`src/rtl/pipe_hazard_ctrl.sv`:
```
// Hazard and sequencing controller for the ID/EX/WB pipeline: load-use stalls,
// redirect squashing, operand bypass selection and tohost halt.
module pipe_hazard_ctrl #(
    parameter int FLUSH_CYCLES = 2,
    parameter int CNT_W        = 16
) (
    input  logic             clk,
    input  logic             reset,
    input  logic [4:0]       rs1_ID,
    input  logic [4:0]       rs2_ID,
    input  logic             rs1_used_ID,
    input  logic             rs2_used_ID,
    input  logic [4:0]       rd_EX,
    input  logic             WrEn_RF_EX,
    input  logic             is_load_EX,
    input  logic [4:0]       rd_WB,
    input  logic             WrEn_RF_WB,
    input  logic             PC_Mux_EX,
    input  logic             csrw_EX,
    input  logic [31:0]      csrw_result,
    output logic             stall_PC,
    output logic             stall_ID,
    output logic             bubble_EX,
    output logic             flush_ID,
    output logic [1:0]       fwd1_sel,
    output logic [1:0]       fwd2_sel,
    output logic             halted,
    output logic [CNT_W-1:0] stall_cycles
);

    localparam logic [1:0] S_RUN   = 2'd0;
    localparam logic [1:0] S_FLUSH = 2'd1;
    localparam logic [1:0] S_HALT  = 2'd2;

    logic [1:0] state, state_nxt;
    logic [2:0] fcnt, fcnt_nxt;

    logic m1, m2;
    logic hit_ex1, hit_ex2, hit_wb1, hit_wb2;
    logic load_use, redirect, halt_req;

    assign m1       = rs1_used_ID & (rs1_ID != 5'd0);
    assign m2       = rs2_used_ID & (rs2_ID != 5'd0);
    assign hit_ex1  = m1 & WrEn_RF_EX & (rd_EX == rs1_ID);
    assign hit_ex2  = m2 & WrEn_RF_EX & (rd_EX == rs2_ID);
    assign hit_wb1  = m1 & WrEn_RF_WB & (rd_WB == rs1_ID);
    assign hit_wb2  = m2 & WrEn_RF_WB & (rd_WB == rs2_ID);
    assign load_use = is_load_EX & (hit_ex1 | hit_ex2);
    assign redirect = PC_Mux_EX;
    assign halt_req = csrw_EX & (csrw_result != 32'd0);

    // A load's data is not ready in EX, so only the WB copy may be bypassed.
    function automatic logic [1:0] fwd_sel(input logic hit_ex, input logic hit_wb,
                                           input logic is_load);
        if (hit_ex && !is_load) return 2'b01;
        else if (hit_wb)        return 2'b10;
        else                    return 2'b00;
    endfunction

    assign fwd1_sel = fwd_sel(hit_ex1, hit_wb1, is_load_EX);
    assign fwd2_sel = fwd_sel(hit_ex2, hit_wb2, is_load_EX);

    always_comb begin
        // NOTE: every output of this block gets a default first so no latch is inferred.
        state_nxt = state;
        fcnt_nxt  = fcnt;
        stall_PC  = 1'b0;
        stall_ID  = 1'b0;
        bubble_EX = 1'b0;
        flush_ID  = 1'b0;
        case (state)
            S_RUN: begin
                if (halt_req) begin
                    stall_PC  = 1'b1;
                    bubble_EX = 1'b1;
                    flush_ID  = 1'b1;
                    state_nxt = S_HALT;
                end else if (redirect) begin
                    bubble_EX = 1'b1;
                    flush_ID  = 1'b1;
                    fcnt_nxt  = 3'(FLUSH_CYCLES);
                    state_nxt = S_FLUSH;
                end else if (load_use) begin
                    stall_PC  = 1'b1;
                    stall_ID  = 1'b1;
                    bubble_EX = 1'b1;
                end
            end
            S_FLUSH: begin
                bubble_EX = 1'b1;
                flush_ID  = 1'b1;
                fcnt_nxt  = fcnt - 3'd1;
                if (fcnt <= 3'd1) state_nxt = S_RUN;
            end
            S_HALT: begin
                stall_PC  = 1'b1;
                stall_ID  = 1'b1;
                bubble_EX = 1'b1;
            end
            default: state_nxt = S_RUN;
        endcase
        // Pipeline-bank controls are quiet while reset is held.
        if (reset) begin
            stall_PC  = 1'b0;
            stall_ID  = 1'b0;
            bubble_EX = 1'b0;
            flush_ID  = 1'b0;
        end
    end

    // NOTE: sequential state uses non-blocking assignments so all flops update together.
    always_ff @(posedge clk or posedge reset) begin
        if (reset) begin
            state        <= S_RUN;
            fcnt         <= 3'd0;
            halted       <= 1'b0;
            stall_cycles <= '0;
        end else begin
            state  <= state_nxt;
            fcnt   <= fcnt_nxt;
            halted <= (state_nxt == S_HALT);
            if (stall_PC && (stall_cycles != {CNT_W{1'b1}}))
                stall_cycles <= stall_cycles + 1'b1;
        end
    end

endmodule

```
`config.mk`:
```
export PLATFORM = ihp-sg13g2
export DESIGN_NAME = pipe_hazard_ctrl
export DESIGN_NICKNAME = d
export VERILOG_FILES = /design/src/rtl/pipe_hazard_ctrl.sv
export SDC_FILE = /design/constraint.sdc
export NUM_CORES = 1
export LEC_CHECK = 0
export BUFFER_PORTS_ARGS = -buffer_cell sg13g2_buf_4
export CAP_MARGIN = 40
export CORE_MARGIN = 20
export CORE_UTILIZATION = 51
export DETAILED_ROUTE_END_ITERATION = 12
export GPL_TIMING_DRIVEN = 0
export PLACE_DENSITY = 0.86
export REMOVE_ABC_BUFFERS = 1
export SLEW_MARGIN = 0
export SYNTH_ARGS = -nofsm -noshare
export SYNTH_HDL_FRONTEND = slang
export SYNTH_SLANG_ARGS = --single-unit
```
`constraint.sdc`:
```
create_clock -name clk -period 2.3 [get_ports clk]
set_input_delay 0.23 -clock clk [delete_from_list [all_inputs] [get_ports clk]]
set_output_delay 0.23 -clock clk [all_outputs]
set_load 0.005 [all_outputs]
```
`ihp-sg13g2_excerpts/config.mk`:
```
# From ihp-sg13g2/config.mk (excerpt)
# The design's config.mk overrides what is set with ?=.
export DONT_USE_CELLS += \
sg13g2_lgcp_1 \
sg13g2_sighold \
sg13g2_slgcp_1 \
sg13g2_dfrbp_2
export CORE_MARGIN ?= 17.5
export PLACE_DENSITY ?= 0.65
export MIN_ROUTING_LAYER    ?= Metal2
export MAX_ROUTING_LAYER    ?= Metal5
```
`ihp-sg13g2_excerpts/tech.lef`:
```
# From ihp-sg13g2/lef/sg13g2_tech.lef (excerpt)
LAYER Metal1
  TYPE ROUTING ;
  DIRECTION HORIZONTAL ;
  PITCH 0.42 ;
  WIDTH 0.16 ;
END Metal1
LAYER Metal2
  TYPE ROUTING ;
  DIRECTION VERTICAL ;
  PITCH 0.48 ;
  WIDTH 0.20 ;
END Metal2
LAYER Metal3
  TYPE ROUTING ;
  DIRECTION HORIZONTAL ;
  PITCH 0.42 ;
  WIDTH 0.20 ;
END Metal3
LAYER Metal4
  TYPE ROUTING ;
  DIRECTION VERTICAL ;
  PITCH 0.48 ;
  WIDTH 0.20 ;
END Metal4
LAYER Metal5
  TYPE ROUTING ;
  DIRECTION HORIZONTAL ;
  PITCH 0.42 ;
  WIDTH 0.20 ;
END Metal5
# From ihp-sg13g2/lef/sg13g2_stdcell.lef (excerpt)
SITE CoreSite
  CLASS CORE ;
  SIZE 0.48 BY 3.78 ;
END CoreSite
```
`ihp-sg13g2_excerpts/setRC.tcl`:
```
# From ihp-sg13g2/setRC.tcl (excerpt)
# kohm/um and pF/um, for estimates until the routed wires are extracted.
set_layer_rc -layer Metal2 -resistance 2.53519E-03 -capacitance 1.69121E-04
set_layer_rc -layer Metal3 -resistance 1.54329E-03 -capacitance 1.82832E-04
set_layer_rc -layer Metal4 -resistance 6.31424E-04 -capacitance 1.66454E-04
set_layer_rc -layer Metal5 -resistance 6.84051E-04 -capacitance 8.57431E-05
set_wire_rc -signal -resistance 2.07259E-03 -capacitance 1.73072E-04
set_wire_rc -clock -resistance 2.48603E-03 -capacitance 1.44812E-04
```
`ihp-sg13g2_excerpts/cells.lib`:
```
/* Excerpt of the cell library that the flow read, with its values unchanged. Cells: for some kinds
   of gate, the type with the most instances after synthesis of run 1. Some cells of the worst setup
   path after layout of run 1 are included. Some of that path's arcs have their delay table, in
   full. The other tables are samples, cut to their first index points. Other cells, attributes and
   tables are omitted. */
/* ihp-sg13g2/lib/sg13g2_stdcell_typ_1p20V_25C.lib */
library (sg13g2_stdcell_typ_1p20V_25C) {
  delay_model : table_lookup;
  capacitive_load_unit (1,pf);
  leakage_power_unit : "1pW";
  time_unit : "1ns";
  voltage_unit : "1V";
  nom_temperature : 25;
  nom_voltage : 1.2;
  operating_conditions (sg13g2_stdcell_typ_1p20V_25C) {
    process : 1;
    temperature : 25;
    voltage : 1.2;
  }
  lu_table_template (TIMING_DELAY_7x7ds1) {
    variable_1 : input_net_transition;
    variable_2 : total_output_net_capacitance;
  }
  power_lut_template (passive_POWER_7x1ds1) {
    variable_1 : input_transition_time;
  }
  cell (sg13g2_buf_4) {
    area : 14.5152;
    pin (X) {
      direction : "output";
      function : "A";
      timing () {
        related_pin : "A";
        timing_sense : positive_unate;
        timing_type : combinational;
        cell_fall (TIMING_DELAY_7x7ds1) {
          index_1 ("0.0186, 0.0966, 0.174, 0.3294, 0.6408, 1.263, 2.5074");
          index_2 ("0.001, 0.0936, 0.156, 0.2592, 0.432, 0.72, 1.2");
          values ( \
            "0.0624446, 0.126646, 0.162059, 0.219971, 0.3164, 0.47678, 0.744084", \
            "0.0998451, 0.165055, 0.200625, 0.258456, 0.354944, 0.515315, 0.782426", \
            "0.124525, 0.191821, 0.227359, 0.285247, 0.381483, 0.541902, 0.809068", \
            "0.159644, 0.231784, 0.267445, 0.325087, 0.421314, 0.581694, 0.848629", \
            "0.206049, 0.287523, 0.324136, 0.381138, 0.476863, 0.636349, 0.903047", \
            "0.260422, 0.356317, 0.393672, 0.451581, 0.546171, 0.704788, 0.970741", \
            "0.316414, 0.433542, 0.476436, 0.536923, 0.632485, 0.792146, 1.05667" \
          );
        }
      }
    }
    pin (A) {
      direction : "input";
      capacitance : 0.00370215;
      rise_capacitance : 0.0038592;
      fall_capacitance : 0.00354511;
    }
  }
  cell (sg13g2_dfrbpq_1) {
    area : 48.9888;
    cell_leakage_power : 510.516;
    pin (Q) {
      direction : "output";
      function : "IQ";
    }
    pin (CLK) {
      direction : "input";
      capacitance : 0.00276968;
      rise_capacitance : 0.00296935;
      fall_capacitance : 0.00253673;
      internal_power () {
        rise_power (passive_POWER_7x1ds1) {
          index_1 ("0.0186, 0.0966");
          values ( \
            "0.0110468, 0.0106605" \
          );
        }
      }
    }
    pin (D) {
      direction : "input";
      capacitance : 0.00141962;
      rise_capacitance : 0.00140953;
      fall_capacitance : 0.00142972;
    }
    pin (RESET_B) {
      direction : "input";
      capacitance : 0.00508666;
      rise_capacitance : 0.00509659;
      fall_capacitance : 0.00507838;
    }
    ff (IQ,IQN) {
      clear : "RESET_B'";
      clocked_on : "CLK";
      next_state : "D";
    }
  }
  cell (sg13g2_nand2_1) {
    area : 7.2576;
    cell_leakage_power : 81.2456;
    pin (Y) {
      direction : "output";
      function : "!(A*B)";
    }
    pin (A) {
      direction : "input";
      capacitance : 0.00288593;
      rise_capacitance : 0.00292764;
      fall_capacitance : 0.00284422;
    }
    pin (B) {
      direction : "input";
      capacitance : 0.00297812;
      rise_capacitance : 0.00309603;
      fall_capacitance : 0.0028602;
    }
  }
  cell (sg13g2_nand4_1) {
    area : 10.8864;
    pin (Y) {
      direction : "output";
      function : "!(A*B*C*D)";
      timing () {
        related_pin : "C";
        timing_sense : negative_unate;
        timing_type : combinational;
        cell_fall (TIMING_DELAY_7x7ds1) {
          index_1 ("0.0186, 0.0966, 0.174, 0.3294, 0.6408, 1.263, 2.5074");
          index_2 ("0.001, 0.0234, 0.039, 0.0648, 0.108, 0.18, 0.3");
          values ( \
            "0.0791897, 0.257114, 0.379621, 0.581898, 0.920276, 1.48483, 2.42468", \
            "0.10484, 0.287102, 0.410026, 0.612881, 0.951772, 1.51633, 2.45636", \
            "0.122763, 0.31317, 0.436788, 0.639716, 0.978718, 1.5433, 2.48382", \
            "0.149237, 0.359991, 0.487556, 0.692292, 1.03187, 1.59691, 2.53813", \
            "0.184844, 0.43981, 0.57861, 0.793643, 1.13878, 1.70466, 2.64554", \
            "0.231357, 0.56474, 0.728882, 0.968928, 1.3381, 1.91894, 2.86522", \
            "0.305536, 0.750595, 0.96008, 1.24848, 1.67121, 2.30329, 3.28792" \
          );
        }
      }
    }
    pin (A) {
      direction : "input";
      capacitance : 0.00287103;
      rise_capacitance : 0.00290247;
      fall_capacitance : 0.00283958;
    }
    pin (B) {
      direction : "input";
      capacitance : 0.00301034;
      rise_capacitance : 0.00310698;
      fall_capacitance : 0.00291369;
    }
    pin (C) {
      direction : "input";
      capacitance : 0.00302907;
      rise_capacitance : 0.00313842;
      fall_capacitance : 0.00291972;
    }
    pin (D) {
      direction : "input";
      capacitance : 0.00299934;
      rise_capacitance : 0.00312127;
      fall_capacitance : 0.00287742;
    }
  }
  cell (sg13g2_nor2_1) {
    area : 7.2576;
    pin (Y) {
      direction : "output";
      function : "!(A+B)";
      timing () {
        related_pin : "B";
        timing_sense : negative_unate;
        timing_type : combinational;
        cell_rise (TIMING_DELAY_7x7ds1) {
          index_1 ("0.0186, 0.0966, 0.174, 0.3294, 0.6408, 1.263, 2.5074");
          index_2 ("0.001, 0.0234, 0.039, 0.0648, 0.108, 0.18, 0.3");
          values ( \
            "0.0354437, 0.167884, 0.257977, 0.406183, 0.654438, 1.06774, 1.75696", \
            "0.0583183, 0.203188, 0.293381, 0.442158, 0.690831, 1.10461, 1.79402", \
            "0.0706742, 0.236449, 0.327929, 0.476635, 0.725244, 1.14, 1.82824", \
            "0.0875366, 0.294866, 0.395804, 0.54924, 0.798443, 1.21217, 1.90141", \
            "0.110238, 0.382659, 0.507416, 0.682432, 0.944948, 1.36212, 2.05097", \
            "0.139966, 0.503209, 0.664244, 0.885028, 1.19355, 1.64636, 2.34522", \
            "0.178398, 0.659607, 0.878351, 1.16965, 1.5666, 2.11326, 2.89652" \
          );
        }
      }
    }
    pin (A) {
      direction : "input";
      capacitance : 0.00304068;
      rise_capacitance : 0.00301218;
      fall_capacitance : 0.00306918;
    }
    pin (B) {
      direction : "input";
      capacitance : 0.00291906;
      rise_capacitance : 0.00299277;
      fall_capacitance : 0.00284534;
    }
  }
  cell (sg13g2_nor4_1) {
    area : 10.8864;
    cell_leakage_power : 99.7618;
    pin (Y) {
      direction : "output";
      function : "!(A+B+C+D)";
    }
    pin (A) {
      direction : "input";
      capacitance : 0.00298675;
      rise_capacitance : 0.0029524;
      fall_capacitance : 0.00302109;
    }
    pin (B) {
      direction : "input";
      capacitance : 0.003003;
      rise_capacitance : 0.00299387;
      fall_capacitance : 0.00301212;
    }
    pin (C) {
      direction : "input";
      capacitance : 0.00297233;
      rise_capacitance : 0.00298617;
      fall_capacitance : 0.00295848;
    }
    pin (D) {
      direction : "input";
      capacitance : 0.00283259;
      rise_capacitance : 0.00292446;
      fall_capacitance : 0.00274073;
    }
  }
  cell (sg13g2_xor2_1) {
    area : 14.5152;
    cell_leakage_power : 184.817;
    pin (X) {
      direction : "output";
      function : "(A^B)";
    }
    pin (A) {
      direction : "input";
      capacitance : 0.00574527;
      rise_capacitance : 0.00581365;
      fall_capacitance : 0.00567688;
    }
    pin (B) {
      direction : "input";
      capacitance : 0.00513561;
      rise_capacitance : 0.00521677;
      fall_capacitance : 0.00505445;
    }
  }
}
```
Yosys cells after proc, flatten, opt, wreduce, memory -nomap -nowiden
Index checks and enable logic that the tools add are counted.
Widths: inputs -> output; s select.
{"block": "classes", "addsub": 2, "muxes": 27, "eq_ne": 10, "reduce_logical": 11, "bitwise": 13, "n_lt_le_gt_ge": 1}
{"operator": "$reduce_bool 32->1", "n": 1}
{"operator": "$eq 5x5->1", "n": 4}
{"operator": "$add 16x1->16 const B", "n": 1}
{"operator": "$ne 16x16->1 const B", "n": 1}
{"operator": "$mux 2", "n": 7}
{"operator": "$and 1x1->1", "n": 12}
{"operator": "$mux 1", "n": 12}
{"operator": "$reduce_bool 5->1", "n": 2}
{"operator": "$pmux 1 s2", "n": 4}
{"operator": "$mux 3", "n": 2}
{"operator": "$pmux 2 s3", "n": 1}
{"operator": "$pmux 3 s2", "n": 1}
{"operator": "$eq 2x2->1 const B", "n": 2}
{"operator": "$ne 2x2->1 const B", "n": 2}
{"operator": "$le 3x1->1 const B", "n": 1}
{"operator": "$logic_and 1x1->1", "n": 3}
{"operator": "$reduce_and 3->1", "n": 1}
{"operator": "$sub 3x1->3 const B", "n": 1}
{"operator": "$eq 2x1->1 const B", "n": 1}
{"operator": "$logic_not 2->1", "n": 1}
{"operator": "$reduce_bool 2->1", "n": 1}
{"operator": "$reduce_or 2->1", "n": 1}
{"operator": "$logic_not 1->1", "n": 1}
{"operator": "$or 1x1->1", "n": 1}
{"block": "totals", "word_cells": 68, "out_inout_bits": 25, "inputBits": 61, "regBits": 22}

Longest topological paths before layout
Gate-level depths: netlist of run 1.
{"block": "logic_depth", "depth_word": 12, "depth_mapped": 8, "ltp_nobuf": 7}

Worst setup path before layout of run 1
No wires, ideal clock.
{"block": "synth_timing", "path_type": "input to register", "from": "input csrw_result[2]", "to": "register stall_cycles[13]", "path_stages": 8, "setup_ps": 122, "required_time_ps": 2178, "arrival_ps": 1141, "setup_slack_ps": 1037, "cell_sequence": "nor4_1 nand4_1 o21ai_1 nand2b_2 a21o_1 buf_4 nand4_1 mux2_1"}
{"block": "synth_between", "elab_chain_cells": 6}
{"element": "start, declared", "line": "20", "rtl": "input logic [31:0] csrw_result,"}
{"element": "$reduce_bool 32->1", "line": "50", "rtl": "assign halt_req = csrw_EX & (csrw_result != 32'd0);"}
{"element": "$and 1x1->1", "line": "50"}
{"element": "$mux 1", "line": "73", "rtl": "if (halt_req) begin"}
{"element": "$pmux 1 s2", "line": "71", "rtl": "case (state)"}
{"element": "$mux 1", "line": "103", "rtl": "if (reset) begin"}
{"element": "$logic_and 1x1->1", "line": "122", "rtl": "if (stall_PC && (stall_cycles != {CNT_W{1'b1}}))"}
{"element": "end signal, assigned", "line": "123", "rtl": "stall_cycles <= stall_cycles + 1'b1;"}
{"element": "end, declared", "line": "28", "rtl": "output logic [CNT_W-1:0] stall_cycles"}
Every way passes these cells.
A chain may end at the register's enable or synchronous reset.

Worst setup path after layout of run 1
{"block": "layout_timing", "from": "input csrw_result[13]", "to": "output stall_ID"}
{"block": "layout_between", "elab_chain_cells": 5}
{"element": "$reduce_bool 32->1", "line": "50"}
{"element": "$and 1x1->1", "line": "50"}
{"element": "$mux 1", "line": "73"}
{"element": "$pmux 1 s2", "line": "71"}
{"element": "$mux 1", "line": "103"}
{"element": "end, declared", "line": "22", "rtl": "output logic stall_ID,"}
Every way passes these cells.

The excerpt's cells in the synthesized netlist of run 1
{"cell": "xor2_1", "n": 22, "total_area_um2": 319.3}
{"cell": "dfrbpq_1", "n": 21, "total_area_um2": 1028.8}
{"cell": "nand2_1", "n": 14, "total_area_um2": 101.6}
{"cell": "nand4_1", "n": 13, "total_area_um2": 141.5}
{"cell": "nor4_1", "n": 11, "total_area_um2": 119.8}
{"cell": "nor2_1", "n": 7, "total_area_um2": 50.8}
{"cell": "buf_4", "n": 2, "total_area_um2": 29.0}
{"cell": "other types (24)", "n": 78, "total_area_um2": 879.9}
{"cell": "total", "n": 168, "total_area_um2": 2670.8}

Worst setup path after layout of run 1, arc by arc
Extracted parasitics: loads include the wires, and delays are computed at the effective capacitance, not at the whole load.
{"block": "layout_path_start", "path_type": "input to output", "port_arrival_ns": 0.2300}
{"cell": "buf_4", "pins": "A->X", "edge_in_out": "fall->fall", "wire_delay_in_ns": 0.0001, "input_slew_ns": 0.0001, "fanout": 1, "load_cap_pF": 0.0042, "cell_delay_ns": 0.0558, "t_out_ns": 0.2858}
{"cell": "nor4_1", "pins": "A->Y", "edge_in_out": "fall->rise", "wire_delay_in_ns": 0.0000, "input_slew_ns": 0.0180, "fanout": 1, "load_cap_pF": 0.0084, "cell_delay_ns": 0.2035, "t_out_ns": 0.4894}
{"cell": "nand4_1", "pins": "C->Y", "edge_in_out": "rise->fall", "wire_delay_in_ns": 0.0001, "input_slew_ns": 0.1928, "fanout": 1, "load_cap_pF": 0.0045, "cell_delay_ns": 0.1559, "t_out_ns": 0.6453}
{"cell": "o21ai_1", "pins": "A2->Y", "edge_in_out": "fall->rise", "wire_delay_in_ns": 0.0000, "input_slew_ns": 0.1015, "fanout": 3, "load_cap_pF": 0.0174, "cell_delay_ns": 0.2101, "t_out_ns": 0.8555}
{"cell": "nand2_1", "pins": "B->Y", "edge_in_out": "rise->fall", "wire_delay_in_ns": 0.0001, "input_slew_ns": 0.2038, "fanout": 3, "load_cap_pF": 0.0112, "cell_delay_ns": 0.1357, "t_out_ns": 0.9914}
{"cell": "inv_1", "pins": "A->Y", "edge_in_out": "fall->rise", "wire_delay_in_ns": 0.0000, "input_slew_ns": 0.0940, "fanout": 1, "load_cap_pF": 0.0040, "cell_delay_ns": 0.0508, "t_out_ns": 1.0422}
{"cell": "a21oi_1", "pins": "A2->Y", "edge_in_out": "rise->fall", "wire_delay_in_ns": 0.0000, "input_slew_ns": 0.0387, "fanout": 1, "load_cap_pF": 0.0055, "cell_delay_ns": 0.0707, "t_out_ns": 1.1130}
{"cell": "nor2_1", "pins": "B->Y", "edge_in_out": "fall->rise", "wire_delay_in_ns": 0.0000, "input_slew_ns": 0.0670, "fanout": 1, "load_cap_pF": 0.0057, "cell_delay_ns": 0.0788, "t_out_ns": 1.1918}
{"cell": "buf_4", "pins": "A->X", "edge_in_out": "rise->rise", "wire_delay_in_ns": 0.0000, "input_slew_ns": 0.0795, "fanout": 1, "load_cap_pF": 0.0100, "cell_delay_ns": 0.1108, "t_out_ns": 1.3026}
{"block": "layout_capture", "arrival_ns": 1.3028, "required_time_ns": 2.0700, "setup_slack_ns": 0.7672}

==> results of run 1 <==
## kinds of logic (layout without fill, tap and decap cells)
kind of cell,count (synthesis),after routing,synth area share
AO/OA/AOI/OAI,17,17,0.0700
XOR/XNOR,30,30,0.163
buffers and inverters,13,111,0.0340
flip-flops,21,21,0.385
multiplexers,3,3,0.0204
AND/OR/NAND/NOR,84,84,0.327
## area by class of cell
class,instances,area [um^2],share of cell area
Clock buffer,5,72.6,0.0181
Timing Repair Buffer,93,1290,0.322
Sequential cell,21,1030,0.256
Clock inverter,3,16.3,0.00407
Inverter,10,54.4,0.0136
Multi-Input combinational cell,134,1550,0.386
## stage by stage
step / instance area [um^2] / std cells / worst slack (ps) / util / hold slack [ps]
5_1_grt: 4020 / 266 / 655 / 0.820 / 319
4_1_cts: 4020 / 266 / 782 / 0.820 / 299
2_1_floorplan: 2630 / 165 / 1050 / - / 272
3_3_place_gp: 3870 / 250 / 795 / 0.790 / 280
6_report: 4020 / 266 / 767 / 0.820 / 300
3_5_place_dp: 3930 / 258 / 697 / 0.801 / 285
## power by group through the flow
stage	Combinational, mW	Sequential (mW)	Clock [mW]
floorplan	0.0918	0.650	0
global placement	0.242	0.660	0
detailed placement	0.252	0.663	0
CTS	0.254	0.657	0.169
global route	0.272	0.664	0.183
finish	0.250	0.657	0.169
## path summary, 6_finish.rpt
| kind | from | to | slack [ps] | cells after the start |
|---|---|---|---|---|
| worst max register to register | stall_cycles[0] | stall_cycles[3] | 950 | 7 |
| worst min-delay path | stall_cycles[12] | stall_cycles[12] | 300 | 1 |
| worst max-delay path | csrw_result[13] | stall_ID | 770 | 9 |
| worst min register to register | stall_cycles[12] | stall_cycles[12] | 300 | 1 |
| min in group asynchronous | reset | state[0] | 400 | 3 |
| max in group asynchronous | reset | stall_cycles[13] | 1610 | 4 |
## Yosys cell counts, types with 4 or more instances
cell type and number:
xor2_1 22, nand3_1 7, xnor2_1 8, nor2_1 7, a21o_1 4, nor3_1 8
nand4_1 13, nor4_1 11, dfrbpq_1 21, a21oi_1 7, inv_1 10, or2_1 4
nand2_1 14, nor4_2 5
## registers in the layout, indices dropped and copies added (netlist names)
register      cells
state             1
halted            1
stall_cycles     16
fcnt              3
## worst register-to-register path: stages (launching register included)
cell      delay [ps]
dfrbpq_1         240
and4_1           210
and4_1           190
nand2_2          100
or2_1            200
nand4_1          120
nor3_1            60
xor2_1           100
## layout by cell type (no fill, tap or decap)
| master | n |
|---|---|
| nor3_1 | 8 |
| nor3_2 | 1 |
| nand2b_2 | 1 |
| nor4_1 | 11 |
| nand3_1 | 7 |
| nor2b_1 | 1 |
| nand2b_1 | 1 |
| inv_1 | 13 |
| buf_1 | 8 |
| and4_1 | 2 |
| and2_1 | 3 |
| and4_2 | 1 |
| buf_4 | 90 |
| nor2_1 | 7 |
| a21oi_2 | 1 |
| dfrbpq_1 | 21 |
| nand2_1 | 14 |
| a21oi_1 | 7 |
| nor2_2 | 2 |
| or2_1 | 4 |
| o21ai_1 | 2 |
| a221oi_1 | 2 |
| nor4_2 | 5 |
| xor2_1 | 22 |
| nand4_1 | 13 |
| mux2_1 | 3 |
| xnor2_1 | 8 |
| a21o_1 | 4 |
| and3_1 | 2 |
| nand2_2 | 1 |
| a22oi_1 | 1 |
## layer usage
layer   share of wire  vias to the layer above  wire length, um  global-route usage
Metal1              -                      816                -                   -
Metal2           0.59                      695             4340               0.230
Metal3           0.39                       27             2880               0.114
Metal4          0.014                        0               99                   0
Metal5              0                        -                0                   0
==> results_dict.tcl, run 1 <==
set metrics [dict create \
    intPower_uw 847 \
    drt_iter0_drc 50 \
    routed_wl_um 7320 \
    finalSetupViolations 0 \
    diodes 0 \
    total_power_mw 1.08 \
    crit_family "simple AND/OR/NAND/NOR gates" \
    critical_path_buf_inv_count 3 \
    fmax_mhz 652 \
    min_period_ps 1530 \
    worstMarginPinSlew_ps 291 \
    portBuffers 85 \
    maxCapViolCount 0 \
    clkLatencyLatePin_ps 190 \
    p_switching_uw 229 \
    critPathCaptureType "output port" \
    cts.clk_slew.worst_paths_ps 40 \
    place_hpwl_um 6430 \
    initial_utilization 0.545 \
    layout-drive-gt1-share 0.383 \
    path_class "in -> out" \
    rows 18 \
    ant_nets 0 \
    cts.htree.levels 2 \
    cts_tree "built" \
    cts.sinks 21 \
    syn_inst 168 \
    antenna_found_initial 0 \
    synth_area_per_cell_um2 15.9 \
    synthFlopType "dfrbpq_1" \
    fin_setup_tns_ps 0 \
    power_frac_comb 0.232 \
    drv_slew 0 \
    core_um2 4900 \
    synth_area_um2 2670 \
    cts_buffers 5 \
    rsz0062_at_grt "false" \
    synth_top_cell_by_area "dfrbpq_1" \
    via_per_inst 5.78 \
    power_density_nw_per_um2 268 \
    status "completed" \
    fp.dieH_um 112 \
    skew_ps 2.68 \
    die_x_um 112 \
    wl_per_cell_um 27.5 \
    slowest_stage "o21ai_1" \
    hold_viol_final 0 \
    taps 0 \
    drv_fanout 0 \
    place_congestion 0.627 \
    drc 0 \
    fin_crit_sh 0.666 \
    yosys-top-cells-area "dfrbpq_1 (39%), xor2_1 (12%), nand4_1 (5.3%)" \
    grt_pass1_wl_um 11200 \
    required_ps 2070 \
    relSlewSlack 0.884 \
    io_pins 86 \
    ys_seq_area_frac 0.385 \
    grt_max_degree 9 \
    power_leakage_nw 91.8 \
    yosysWarnings 1 \
    dr.pass1.iters 4 \
    max_stage_delay_ps 210 \
    crit_path_cell_trace "buf_4, nor4_1, nand4_1, o21ai_1, nand2_1, inv_1, a21oi_1, nor2_1, buf_4" \
    vias 1538 \
    grt_use_total 0.0822 \
    area_delta_synth_final_pct 50.3 \
    hold_buffers 0 \
    critPathMaxFanout 3 \
    crit_arrival_ps 1300 \
    fill_cells 193 \
    cts_resized 0 \
    ys_types 31 \
    synth_seq_cells 21 \
    root_buffer "buf_4" \
    irDropWorstVdd_uv 2250 \
    clkPwrFrac 0.157 \
    p_seq_frac 0.611 \
    worstHoldPathType "reg -> reg" \
    grt_remaining_overflow 0 \
    die_area_um2 12600 \
    critPathMostFrequentCell "buf_4" \
    synth_top_area_share 0.385 \
    grt_pass1_vias 1595 \
    clockBufferDepth 2 \
    cts_setup_buffers 0 \
    nets 326 \
    worst_setup_path_start_kind "input pin" \
    p_sw_frac 0.212 \
]
No activity file was read; power rests on OpenSTA's default activity.
==> run 2: changes to the inputs <==
Settings changed: ABC_AREA from default to 1, CORE_UTILIZATION 51 to 44, PLACE_DENSITY 0.86 to 0.78.
Clock period 2.3 ns to 1.4 ns, I/O delays scaled along.
==> results_dict.tcl, run 2 <==
set metrics [dict create \
    status "complete, but fails checks" \
    failed_checks "negative setup slack" \
    fmax_mhz 678 \
    clkLatencyLatePin_ps 190 \
    total_power_mw 2.09 \
    cts_tree "built" \
    ant_nets 0 \
    wl_metal3_um 2370 \
    required_ps 1460 \
    cts.sinks 21 \
    yosys-top-cells-area "dfrbpq_1 (36%), xnor2_1 (10%), nor2_1 (9.7%)" \
    grt_use_total 0.0769 \
    ys_types 19 \
    drt_iter0_drc 72 \
    diodes 0 \
    critPathCaptureType "flop" \
    dp_cells 311 \
    drt-metal2-wl_um 5160 \
    critPathMaxFanout 8 \
    skew_ps 1.93 \
    core_um2 6020 \
    initial_utilization 0.470 \
    synth_seq_cells 21 \
    synthFlopType "dfrbpq_1" \
    worstMarginPinSlew_ps 244 \
    synth_area_per_cell_um2 12.8 \
    path_class "reg -> reg" \
    dr_wl_metal4_um 76 \
    io_pins 86 \
    grt_pass1_vias 1711 \
    layout_commonest_cell "buf_4" \
    taps 0 \
    drv_slew 0 \
    min_period_ps 1470 \
    drc 0 \
    yosysWarnings 1 \
    vias 1714 \
    clockBufferDepth 2 \
    dr.pass1.iters 4 \
    largest_reg_flops 16 \
    hold_buffers 0 \
    via_per_inst 5.03 \
    irDropWorstVdd_uv 2390 \
    fin_cells 341 \
    maxCapViolCount 0 \
    rsz0062_at_grt "true" \
    synth_top_cell_by_area "dfrbpq_1" \
    portBuffers 85 \
    cts.htree.levels 2 \
    wl_per_cell_um 22.3 \
    place_hpwl_um 6130 \
    power_leakage_nw 135 \
    fin_ws_ps -74.9 \
    fill_cells 289 \
    ys_seq_area_frac 0.363 \
    die_area_um2 14500 \
    place_congestion 0.539 \
    hold_viol_final 0 \
    crit_arrival_ps 1540 \
    worst_setup_path_start_kind "flop" \
    worstHoldPathType "in -> reg" \
    synth_most_common_cell "nor2_1" \
    fin_setup_tns_ps -893 \
    synth_commonest_cells "nor2_1 (38), nand2_1 (37), inv_1 (28), dfrbpq_1 (21), xnor2_1 (20)" \
    finalSetupViolations 15 \
    top_regs "stall_cycles: 16 flops, fcnt: 3 flops" \
    drv_fanout 0 \
    most-common-layout-cells "buf_4 (90), nor2_1 (36), nand2_1 (32), inv_1 (29), buf_1 (23)" \
    fin_crit_sh 1.05 \
    antenna_found_initial 0 \
    fp.dieH_um 120 \
    root_buffer "buf_4" \
    syn_inst 221 \
    top_register "stall_cycles" \
    die_x_um 120 \
    whs_ps 163 \
    grt_max_degree 9 \
    synth_top_area_share 0.363 \
    relSlewSlack 0.903 \
    fin_util 0.737 \
    power_density_nw_per_um2 471 \
    grt_remaining_overflow 0 \
    layout-drive-gt1-share 0.340 \
    rr_worst_depth 13 \
    whs_path_depth 3 \
    cts.clk_slew.worst_paths_ps 40 \
    cts_buffers 5 \
    rows 20 \
    grt_pass1_wl_um 11800 \
    area_delta_synth_final_pct 56.6 \
    synth_area_um2 2830 \
    nets 401 \
    routed_wl_um 7600 \
]
==> run 2: cell types whose count changed after synthesis, sizes merged, moves of 6 or more <==
cell   delta
nor2     +29
nand2    +24
inv      +19
o21ai    +17
nor4     -14
xnor2    +12
xor2     -11
nand4    -10
nor2b     +6
==> run 2: what timing repair did <==
action                     in CTS  in global routing
setup buffers                  22                  1
setup endpoints to repair      16                 17
pin swaps                       4                  4
gates resized for setup        14                 11
==> run 2: cell families (layout without fill, tap and decap cells) <==
| group | Yosys count | after routing | synth area share |
|---|---|---|---|
| xor gates and xnor gates | 31 | 31 | 0.159 |
| and+or+nand+nor | 112 | 112 | 0.320 |
| AOI/OAI and AO/OA | 26 | 26 | 0.0851 |
| buffers and inverters | 31 | 151 | 0.0730 |
| DFF | 21 | 21 | 0.363 |
==> run 2: metrics by stage <==
| step | cell area, um^2 | worst slack [ps] |
|---|---|---|
| global route | 4440 | -177 |
| detailed placement | 4070 | -544 |
| finish | 4440 | -74.9 |
| global placement | 4020 | -348 |
| floorplan | 2790 | -124 |
| CTS | 4390 | -16.0 |
==> run 2: path summary, 6_finish.rpt <==
kind                                       from         endpoint  slack [ps]
worst max-delay path            stall_cycles[0]  stall_cycles[5]         -70
worst min-delay path                  PC_Mux_EX          fcnt[1]         160
worst max register to register  stall_cycles[0]  stall_cycles[5]         -70
worst min register to register  stall_cycles[3]  stall_cycles[3]         310
max in group asynchronous                 reset          fcnt[2]         730
min in group asynchronous                 reset  stall_cycles[7]         380
==> run 2: area by class of cell <==
type | instances | area [um^2] | share of cell area
Multi-Input combinational cell | 169 | 1640 | 0.369
Inverter | 29 | 163 | 0.0368
Clock buffer | 5 | 72.6 | 0.0164
Clock inverter | 3 | 16.3 | 0.00368
Timing Repair Buffer | 114 | 1510 | 0.341
Sequential cell | 21 | 1040 | 0.233
==> run 2: metal layers <==
layer   vias up  part of all wire  global-route usage
Metal4        0             0.010                   0
Metal5        -                 0                   0
Metal3       16              0.31              0.0849
Metal1      952                 -                   -
Metal2      746              0.68               0.244
==> run 2: worst max-delay path: stages, from the launching register on <==
cell and delay (ps):
dfrbpq_2 200, nand2_2 70, nor3_2 90, nand4_1 120
buf_2 120, nor3_2 90, nand4_1 180, inv_2 70
nand3_1 100, nand2_2 70, buf_8 90, buf_8 80
nand2_1 40, o21ai_1 40
==> run 2: power by group <==
group	internal (mW)	switching (mW)	total, mW
sequential	0.983	0.0706	1.05
combinational	0.423	0.343	0.767
clock	0.138	0.133	0.271
total	1.54	0.547	2.09
==> run 3: changes to the inputs <==
Settings changed: CTS_BUF_LIST from default to sg13g2_buf_8.
==> results_dict.tcl, run 3 (synthesized netlist as in run 2, its figures left out) <==
set metrics [dict create \
    critPathMostFrequentCell "buf_1" \
    whs_ps 227 \
    cts.htree.levels 2 \
    largest_reg_flops 16 \
    io_pins 86 \
    cts_tree "built" \
    dr.pass1.iters 4 \
    maxCapViolCount 0 \
    p_switching_uw 600 \
    fin_ws_ps -95.2 \
    fin_setup_tns_ps -468 \
    ff_latch_area_um2 1040 \
    relSlewSlack 0.912 \
    multi_input_area_um2 1640 \
    grt_pass1_wl_um 12000 \
    grt_max_degree 9 \
    finalSetupViolations 15 \
    cts.sinks 21 \
    grt_use_total 0.0771 \
    placed_cell_area_um2 4070 \
    antenna_found_initial 0 \
    hold_viol_final 0 \
    core_um2 6020 \
    critPathCaptureType "flop" \
    wl_per_cell_um 23.1 \
    failed_checks "negative setup slack" \
    area_delta_synth_final_pct 60.7 \
    total_power_mw 2.31 \
    slowest_stage "dfrbpq_2" \
    required_ps 1400 \
    fin_crit_sh 1.07 \
    pre_cts_ws_ps -544 \
    fp.dieH_um 120 \
    die_x_um 120 \
    skew_ps 2.56 \
    ant_nets 0 \
    crit_path_cell_trace "nand2_2, nor3_2, buf_1, buf_1, buf_1, buf_1, buf_1, buf_1, buf_1, buf_1, buf_2, nand2_2, nor2_2, xnor2_1, o21ai_1" \
    layout_commonest_cell "buf_4" \
    r2r-start "stall_cycles[0]" \
    power_density_nw_per_um2 506 \
    rsz0062_at_grt "true" \
    portBuffers 85 \
    critPathMaxFanout 3 \
    drt_iter0_drc 68 \
    place_congestion 0.539 \
    critPathLaunch "stall_cycles[0]" \
    max_stage_delay_ps 190 \
    clockBufferDepth 2 \
    power_frac_comb 0.356 \
    routed_wl_um 8030 \
    worstMarginPinSlew_ps 221 \
    top_regs "stall_cycles: 16 flops, fcnt: 3 flops" \
    status "complete, but fails checks" \
    initial_utilization 0.470 \
    clkLatencyLatePin_ps 140 \
    grt_remaining_overflow 0 \
    nets 408 \
    path_class "reg -> reg" \
    fmax_mhz 669 \
    intPower_mw 1.71 \
    worst_setup_path_start_kind "flop" \
    layout-drive-gt1-share 0.333 \
    min_period_ps 1500 \
    crit_arrival_ps 1500 \
    worstHoldStart "PC_Mux_EX" \
    fin_util 0.756 \
    p_seq_frac 0.459 \
    grt_pass1_vias 1715 \
    die_area_um2 14500 \
    final_area_um2 4550 \
    hold_buffers 0 \
    via_per_inst 5.12 \
    most-common-layout-cells "buf_4 (85), nor2_1 (37), nand2_1 (31), buf_1 (30), inv_1 (29)" \
    diodes 0 \
    p_sw_frac 0.260 \
    power_leakage_nw 132 \
    dp_cells 311 \
    worstHoldPathType "in -> reg" \
    place_hpwl_um 6130 \
    irDropWorstVdd_uv 6870 \
    drv_slew 0 \
    vias 1781 \
    rows 20 \
    cts_buffers 5 \
    top_register "stall_cycles" \
    drc 0 \
    drv_fanout 0 \
    clkPwrFrac 0.185 \
    taps 0 \
    root_buffer "buf_8" \
    cts.clk_slew.worst_paths_ps 30 \
    fill_cells 276 \
    fin_cells 348 \
]
[run 3: cell type report]
type / count / area share
clock inverters: 3 / 0.00359
multi-input cells: 169 / 0.361
clock buffers: 5 / 0.0259
repair buffers: 121 / 0.345
flip-flops and latches: 21 / 0.227
inverters: 29 / 0.0375
[run 3: worst paths after layout]
kind,end,slack [ps],depth (start not counted)
worst max register to register,stall_cycles[6],-100,15
worst max-delay path,stall_cycles[6],-100,15
max in group asynchronous,stall_cycles[2],670,4
worst min register to register,stall_cycles[7],310,2
min in group asynchronous,stall_cycles[7],440,3
worst min-delay path,fcnt[1],230,3
[run 3: power groups by stage]
stage               clock network (mW)  logic, mW  registers, mW
CTS                              0.428      0.726           1.05
global route                     0.458      0.896           1.06
detailed placement                   0      0.611           1.06
finish                           0.426      0.820           1.06
floorplan                            0      0.304           1.05
global placement                     0      0.580           1.06
[run 3: metal layers]
| metal | GRT usage | routed length (um) |
|---|---|---|
| Metal5 | 0 | 0 |
| Metal2 | 0.245 | 5430 |
| Metal4 | 0 | 123 |
| Metal3 | 0.0851 | 2480 |
[run 3: what timing repair did]
| item | CTS | global route |
|---|---|---|
| resized for setup | 14 | 12 |
| setup buffers | 21 | 8 |
| endpoints found under the setup margin | 16 | 16 |
| pin swaps | 4 | 4 |
[run 3: worst max-delay path: cells and delay by family, from the launching register on]
kind,cells,cell delay [ps]
compound gates,1,120
xor+xnor,1,70
buf+inv,9,670
flops,1,190
simple gates,4,310
